[src/rtl/module_alu_shift_l_seq.sv]
// Purpose: bit-serial left shifter, one bit per clock, with a fill bit and a carry-out of the last MSB.
// Latency: N+1 cycles from start accept to the done_o cycle, N = min(ALUB_i, W+1).
// Backpressure: none; start_i is sampled only in IDLE, ignored while busy, never queued.
//
// Ports:
//   clk_i, rst_n_i      clock, asynchronous active-low reset
//   start_i             request a shift (honoured only in IDLE)
//   ALUA_i, ALUB_i      operand and unsigned shift amount
//   ALUFlagIn_i         bit shifted into the LSB on every step
//   busy_o, done_o      state decodes: not-IDLE, and the one-cycle DONE pulse
//   ALUResult_o         registered {carry, shifted value}

package pkg_bits;
  localparam int BITS_WIDTH = 4;
  typedef logic [BITS_WIDTH-1:0] bits_t;
  typedef logic [BITS_WIDTH:0]   bitsw_t;
endpackage

module module_alu_shift_l_seq #(
  parameter int BITS_WIDTH = pkg_bits::BITS_WIDTH
) (
  input  logic                  clk_i,
  input  logic                  rst_n_i,
  input  logic                  start_i,
  input  logic [BITS_WIDTH-1:0] ALUA_i,
  input  logic [BITS_WIDTH-1:0] ALUB_i,
  input  logic                  ALUFlagIn_i,
  output logic                  busy_o,
  output logic                  done_o,
  output logic [BITS_WIDTH:0]   ALUResult_o
);

  typedef enum logic [1:0] {
    IDLE  = 2'd0,
    SHIFT = 2'd1,
    DONE  = 2'd2
  } state_t;

  // Shifting W+1 or more positions flushes every original bit, carry included,
  // so the count saturates there to bound the latency.
  localparam int unsigned MAX_SHIFT = BITS_WIDTH + 1;
  localparam logic [BITS_WIDTH:0] CNT_MAX = MAX_SHIFT[BITS_WIDTH:0];
  localparam logic [BITS_WIDTH:0] CNT_ONE = {{BITS_WIDTH{1'b0}}, 1'b1};
  localparam logic [BITS_WIDTH:0] CNT_ZERO = '0;

  state_t                state;
  logic [BITS_WIDTH:0]   cnt;
  logic [BITS_WIDTH-1:0] sreg;
  logic                  carry;
  logic                  fill;

  logic [BITS_WIDTH:0]   cnt_load;

  // Count width is W+1 so both the raw amount and the saturation value fit.
  always_comb begin
    cnt_load = {1'b0, ALUB_i};
    if ({1'b0, ALUB_i} >= CNT_MAX) begin
      cnt_load = CNT_MAX;
    end
  end

  always_ff @(posedge clk_i or negedge rst_n_i) begin
    if (!rst_n_i) begin
      state <= IDLE;
      cnt   <= '0;
      sreg  <= '0;
      carry <= 1'b0;
      fill  <= 1'b0;
    end else begin
      case (state)
        IDLE: begin
          if (start_i) begin
            sreg  <= ALUA_i;
            carry <= 1'b0;
            fill  <= ALUFlagIn_i;
            cnt   <= cnt_load;
            state <= (cnt_load == CNT_ZERO) ? DONE : SHIFT;
          end
        end
        SHIFT: begin
          {carry, sreg} <= {sreg, fill};
          cnt           <= cnt - CNT_ONE;
          if (cnt == CNT_ONE) begin
            state <= DONE;
          end
        end
        DONE: begin
          // Always return to IDLE; a start seen here waits for the IDLE cycle.
          state <= IDLE;
        end
        default: begin
          state <= IDLE;
        end
      endcase
    end
  end

  assign busy_o      = (state != IDLE);
  assign done_o      = (state == DONE);
  assign ALUResult_o = {carry, sreg};

endmodule

[config.mk]
export PLATFORM = asap7
export DESIGN_NAME = module_alu_shift_l_seq
export DESIGN_NICKNAME = d
export VERILOG_FILES = /design/src/rtl/module_alu_shift_l_seq.sv
export SDC_FILE = /design/constraint.sdc
export NUM_CORES = 1
export LEC_CHECK = 0
export BUFFER_PORTS_ARGS = -buffer_cell BUFx2_ASAP7_75t_R
export CAP_MARGIN = 20
export CORE_UTILIZATION = 35
export CORNER = BC
export DETAILED_ROUTE_END_ITERATION = 16
export GPL_TIMING_DRIVEN = 0
export SYNTH_ARGS = -nofsm -noshare
export SYNTH_HDL_FRONTEND = slang
export SYNTH_SLANG_ARGS = --single-unit
[constraint.sdc]
# times in ps, capacitances in fF
create_clock -name clk_i -period 148 [get_ports clk_i]
set_clock_uncertainty 5 [all_clocks]
set_input_delay 29.6 -clock clk_i [delete_from_list [all_inputs] [get_ports clk_i]]
set_output_delay 29.6 -clock clk_i [all_outputs]
set_load 1 [all_outputs]
==> results.cfg, run 1 <==
[run_status]
status = complete, but fails checks
violations = setup timing

[worst_setup_path]
cpMaxStageDelayCell = DFFASRHQNx1
critPathTopFamily = flip-flops
max_stage_delay_ps = 47
cp.required_ps = 113
critPathLaunchType = flop
cp_max_fo = 3
cp_common_cell = BUFx6f
cp_cell_sequence = BUFx6f, AND2x4, BUFx6f
critPathBufInv = 2
critPathLaunch = state[0]
arrival_ps = 121
setup.worst_path.end_class = output pin
crit_type = reg2out
r2r_start = state[0]

[detailed_routing]
wl_um = 212
ant_nets = 0
drtIter0Drc = 8
via_count = 914
drt-vias-per-instance = 5.473
first_pass_iters = 2
remaining_drc_errors = 0
wl_per_cell_um = 1.269

[floorplan]
rows = 20
die_h_um = 7.608
die_area_um2 = 57.88
start_util = 0.3665
io_pins = 19
core-area_um2 = 30.03
die_width_um = 7.608

[timing]
max_clock_freq_ghz = 6.428
tns_ps = -53.19
min_period_ps = 155.6
setup_viol = 10
max_slew_margin = 0.8679
post-route-worst-setup-slack_ps = -7.561
rsz0062_at_grt = true
slew_violations = 0
timing.final.crit_share = 1.051
worstMarginPinSlew_ps = 42.28
hold_violations = 0

[yosys]
syn-cell-area_um2 = 11.01
netlist_top_cells_area = DFFASRHQNx1, INVx1, AOI21x1, AO21x1, OR3x1
synthCells = 80
avgSynthCellArea_um2 = 0.1376
ys_ff_latch = 13
synth_area_leader_cell = DFFASRHQNx1
yosysUniqueCellTypes = 26
yosysTopAreaCellShare = 0.4477
yosysSeqAreaShare = 0.4477
ys_warn_count = 1

[grt]
gr-total-overflow = 0
grt_max_degree = 14
first_global_vias = 894
grtUsageTotal = 0.05063
grt_pass1_wl_um = 375

[worst_hold_path]
holdCritStartpoint = ALUFlagIn_i
hp-class = in2reg

[clock_tree]
clkLatencyLatePin_ps = 31
cts_tree = done
root_buffer = BUFx2
h-tree-depth = 1
cts.sinks = 13
cts_buffer_depth = 2
path_clk_slew_ps = 18
numCtsBuffers = 3

[layout]
layout-drive-gt1-share = 0.4252
synthToLayoutAreaGrowth_pct = 43.84
layout.nets = 140
n_fill_cell = 179
layout_commonest_cell = BUFx2
final_cell_mix = BUFx2, INVx1, DFFASRHQNx1, TIEHIx1, BUFx3
diodes = 0

[job]
drv_cap = 0

[power_and_ir_drop]
power_density_nw_per_um2 = 62080
vdd_drop_max_uv = 20450
cellLeakagePower_uw = 0.008241
totalPowerFinal_uw = 982.9

[place]
gp_congestion = 0.4683
place_ws_ps = -4.866
hpwl_um = 160.7
portBuffers = 18
## flip-flops by register name, indices dropped and copies added (netlist names)
register / flops
carry: 1
cnt: 5
sreg: 4
state: 2
fill: 1
## metal layers
metal  GRT usage  wire length [um]  vias to the layer above
M1             -                 -                      356
M2        0.1150                85                      498
M3       0.08903                94                       48
M4       0.02120                20                       12
M5       0.02742                11                        0
M6             0                 0                        0
M7             0                 0                        -
## path summary, 6_finish.rpt
kind / endpoint / slack [ps] / cells past startpoint
setup / recovery: done_o / -8 / 3
setup reg to reg: sreg[0] / -6 / 5
hold reg to reg: sreg[3] / 35 / 1
hold / removal: fill / 4 / 2
max in group asynchronous: carry / 122 / 2
min in group asynchronous: state[1] / 7 / 2
## cells by family (layout without fill, tap and decap cells)
logic type / Yosys count / count (layout) / synth area share
flip-flops: 13 / 13 / 0.4477
other: 1 / 13 / 0.003974
buffers and inverters: 19 / 54 / 0.09934
AND/OR/NAND/NOR: 22 / 22 / 0.1921
AO/OA/AOI/OAI: 25 / 25 / 0.2570
## cells in the mapped netlist, drive strengths merged
library cell / number
AOI21: 5
AO32: 3
OA21: 2
AND3: 3
TIEHI: 1
OAI22: 1
OA22: 1
NOR2: 1
OAI21: 1
AND4: 1
AND2: 3
OA211: 4
NAND2: 4
OR4: 1
AO21: 6
OR2: 1
NAND3: 1
BUF: 3
AO22: 2
DFFASRHQN: 13
OR3: 6
AND5: 1
INV: 16
## through the flow
stage	area (um^2)	utilization	instances	hold slack (ps)
after floorplan	11.53	-	92	7.697
after global placement	14.01	0.4665	150	28.94
after detailed placement	14.01	0.4665	150	28.92
after CTS	15.80	0.5262	167	3.913
after global routing	15.83	0.5272	167	3.006
final	15.83	0.5272	167	3.978
## what timing repair did
| action | 4_1_cts | 5_1_grt |
|---|---|---|
| hold buffers | 1 | 0 |
| pin swaps | 8 | 3 |
| hold endpoints to repair | 13 | 0 |
| setup buffers | 12 | 0 |
| gates cloned | 0 | 0 |
| resized for setup | 11 | 1 |
| endpoints found under the setup margin | 10 | 10 |
## cell type report
| type | instances | area [um^2] | share of cell area |
|---|---|---|---|
| inverters | 16 | 0.7582 | 0.04788 |
| tie cells | 13 | 0.5686 | 0.03591 |
| flip-flops and latches | 13 | 4.928 | 0.3112 |
| multi-input cells | 47 | 5.059 | 0.3195 |
| well taps | 40 | 1.166 | 0.07366 |
| repair buffers | 31 | 2.697 | 0.1703 |
| clock buffers | 4 | 0.2916 | 0.01842 |
| plain buffers | 3 | 0.3645 | 0.02302 |
## power breakdown
| group | internal (uW) | leakage (uW) | switching [uW] |
|---|---|---|---|
| Sequential | 224 | 0.00149 | 51.7 |
| Combinational | 354 | 0.00657 | 273 |
| Clock | 36.0 | 0.000174 | 44.3 |
(Power assumes the default switching activity.)
==> run 2: changes to the inputs <==
==> constraint.sdc (replaced) <==
# times in ps, capacitances in fF
create_clock -name clk_i -period 135 [get_ports clk_i]
set_clock_uncertainty 5 [all_clocks]
set_input_delay 27 -clock clk_i [delete_from_list [all_inputs] [get_ports clk_i]]
set_output_delay 27 -clock clk_i [all_outputs]
set_load 1 [all_outputs]
==> results.cfg, run 2 (synthesis gave the netlist of run 1 again) <==
[worst_setup_path]
max_stage_delay_ps = 47
critPathLaunchType = flop
cp.required_ps = 148
cp_max_fo = 5
critPathTopFamily = flip-flops
cp_common_cell = BUFx6f
arrival_ps = 168
setup.worst_path.end_class = flop
cp_cell_sequence = BUFx6f, BUFx6f, OR3x1, OA211x2, AOI21x1
critPathBufInv = 2
crit_type = reg2reg
cpMaxStageDelayCell = DFFASRHQNx1

[place]
post_dp_cell_area_um2 = 14.03
portBuffers = 18
gp_congestion = 0.4579
hpwl_um = 165.3

[layout]
final_cell_area_um2 = 16.78
top_register = cnt
layout_commonest_cell = BUFx3
layout.nets = 147
n_fill_cell = 174
multi_input_area_um2 = 5.190
synthToLayoutAreaGrowth_pct = 52.45
layout-drive-gt1-share = 0.4701
largest_reg_flops = 5
diodes = 0
seqCellArea_um2 = 4.928
final_cell_mix = BUFx3, BUFx2, INVx1
top_regs = cnt x5, sreg x4, state x2

[timing]
post-route-worst-setup-slack_ps = -19.81
slew_violations = 0
rsz0062_at_grt = true
max_clock_freq_ghz = 6.459
worstMarginPinSlew_ps = 43.51
timing.final.crit_share = 1.147
min_period_ps = 154.8
hold_violations = 0
setup_viol = 16
max_slew_margin = 0.8640
tns_ps = -210.1

[grt]
grt_max_degree = 14
gr-total-overflow = 0
grtUsageTotal = 0.05271
grt_pass1_wl_um = 391
first_global_vias = 920

[power_and_ir_drop]
power_density_nw_per_um2 = 70320
cellInternalPower_uw = 752.1
switchingPower_uw = 427.9
pwr-share-seq = 0.257
switching_share = 0.3626
cellLeakagePower_uw = 0.008949
p_clk_frac = 0.074
power_frac_comb = 0.669
totalPowerFinal_uw = 1180
vdd_drop_max_uv = 28310

[run_status]
status = complete, but fails checks
violations = setup timing

[clock_tree]
h-tree-depth = 1
cts_tree = done
cts.sinks = 13
numCtsBuffers = 3
path_clk_slew_ps = 18
root_buffer = BUFx2
clkLatencyLatePin_ps = 31
cts_buffer_depth = 2

[floorplan]
die_width_um = 7.608
die_h_um = 7.608
start_util = 0.3665
die_area_um2 = 57.88
rows = 20
io_pins = 19
core-area_um2 = 30.03

[detailed_routing]
wl_m2_um = 83
ant_nets = 0
wl_per_cell_um = 1.362
drtIter0Drc = 21
first_pass_iters = 2
drt-vias-per-instance = 5.402
via_count = 940
wl_m3_um = 122
remaining_drc_errors = 0
wl_um = 237
dr_wl_m4_um = 17

[job]
drv_cap = 0

[worst_hold_path]
hp-class = in2reg
-- run 2: worst paths after layout --
kind                       slack (ps)        start       to  depth (start not counted)
setup reg to reg                  -20     state[0]  sreg[0]                          5
min in group asynchronous           4      rst_n_i  sreg[0]                          2
hold / removal                      2  ALUFlagIn_i     fill                          2
max in group asynchronous         110      rst_n_i   cnt[3]                          2
hold reg to reg                    40       cnt[1]   cnt[1]                          1
setup / recovery                  -20     state[0]  sreg[0]                          5
-- run 2: layout make-up --
type / count / area share
flip-flops and latches: 13 / 0.2937
well taps: 40 / 0.06950
inverters: 16 / 0.04518
clock buffers: 4 / 0.01738
repair buffers: 38 / 0.2085
tie cells: 13 / 0.03388
plain buffers: 3 / 0.02259
multi-input cells: 47 / 0.3093
-- run 2: layer usage --
metal  part of all wire  track usage  vias to the layer above
M7                    0            0                        -
M6                    0            0                        0
M5                0.059      0.02525                        0
M4                0.072      0.01625                       15
M3                 0.51       0.1129                       37
M2                 0.35       0.1035                      518
M1                    -            -                      370
-- run 2: repair_timing --
action	in CTS	in global routing
hold buffers	1	0
pin swaps	7	2
endpoints found under the hold margin	13	0
setup endpoints to repair	20	20
gates resized for setup	14	4
setup buffers	15	4
-- run 2: per-stage QoR --
| stage | utilization | setup slack, ps | hold slack, ps | cells |
|---|---|---|---|---|
| after floorplan | - | -10.48 | 5.097 | 92 |
| after global placement | 0.4670 | -16.36 | 26.31 | 150 |
| after detailed placement | 0.4670 | -17.56 | 26.40 | 150 |
| after CTS | 0.5437 | -19.01 | 1.570 | 170 |
| after global routing | 0.5587 | -22.83 | 0.3772 | 174 |
| final | 0.5587 | -19.81 | 1.940 | 174 |
-- run 2: worst register-to-register path: cells and delay by family (launching register included) --
| family | cells | stage delay, ps |
|---|---|---|
| simple gates | 1 | 19 |
| compound gates | 2 | 38 |
| buf+inv | 2 | 33 |
| flops | 1 | 47 |
-- run 2: power by group through the flow --
stage,clock network [uW],logic [uW],registers [uW]
detailed placement,0,547,319
finish,87.7,789,304
global placement,0,544,317
global route,94.1,820,308
CTS,89.5,737,307
floorplan,0,454,311
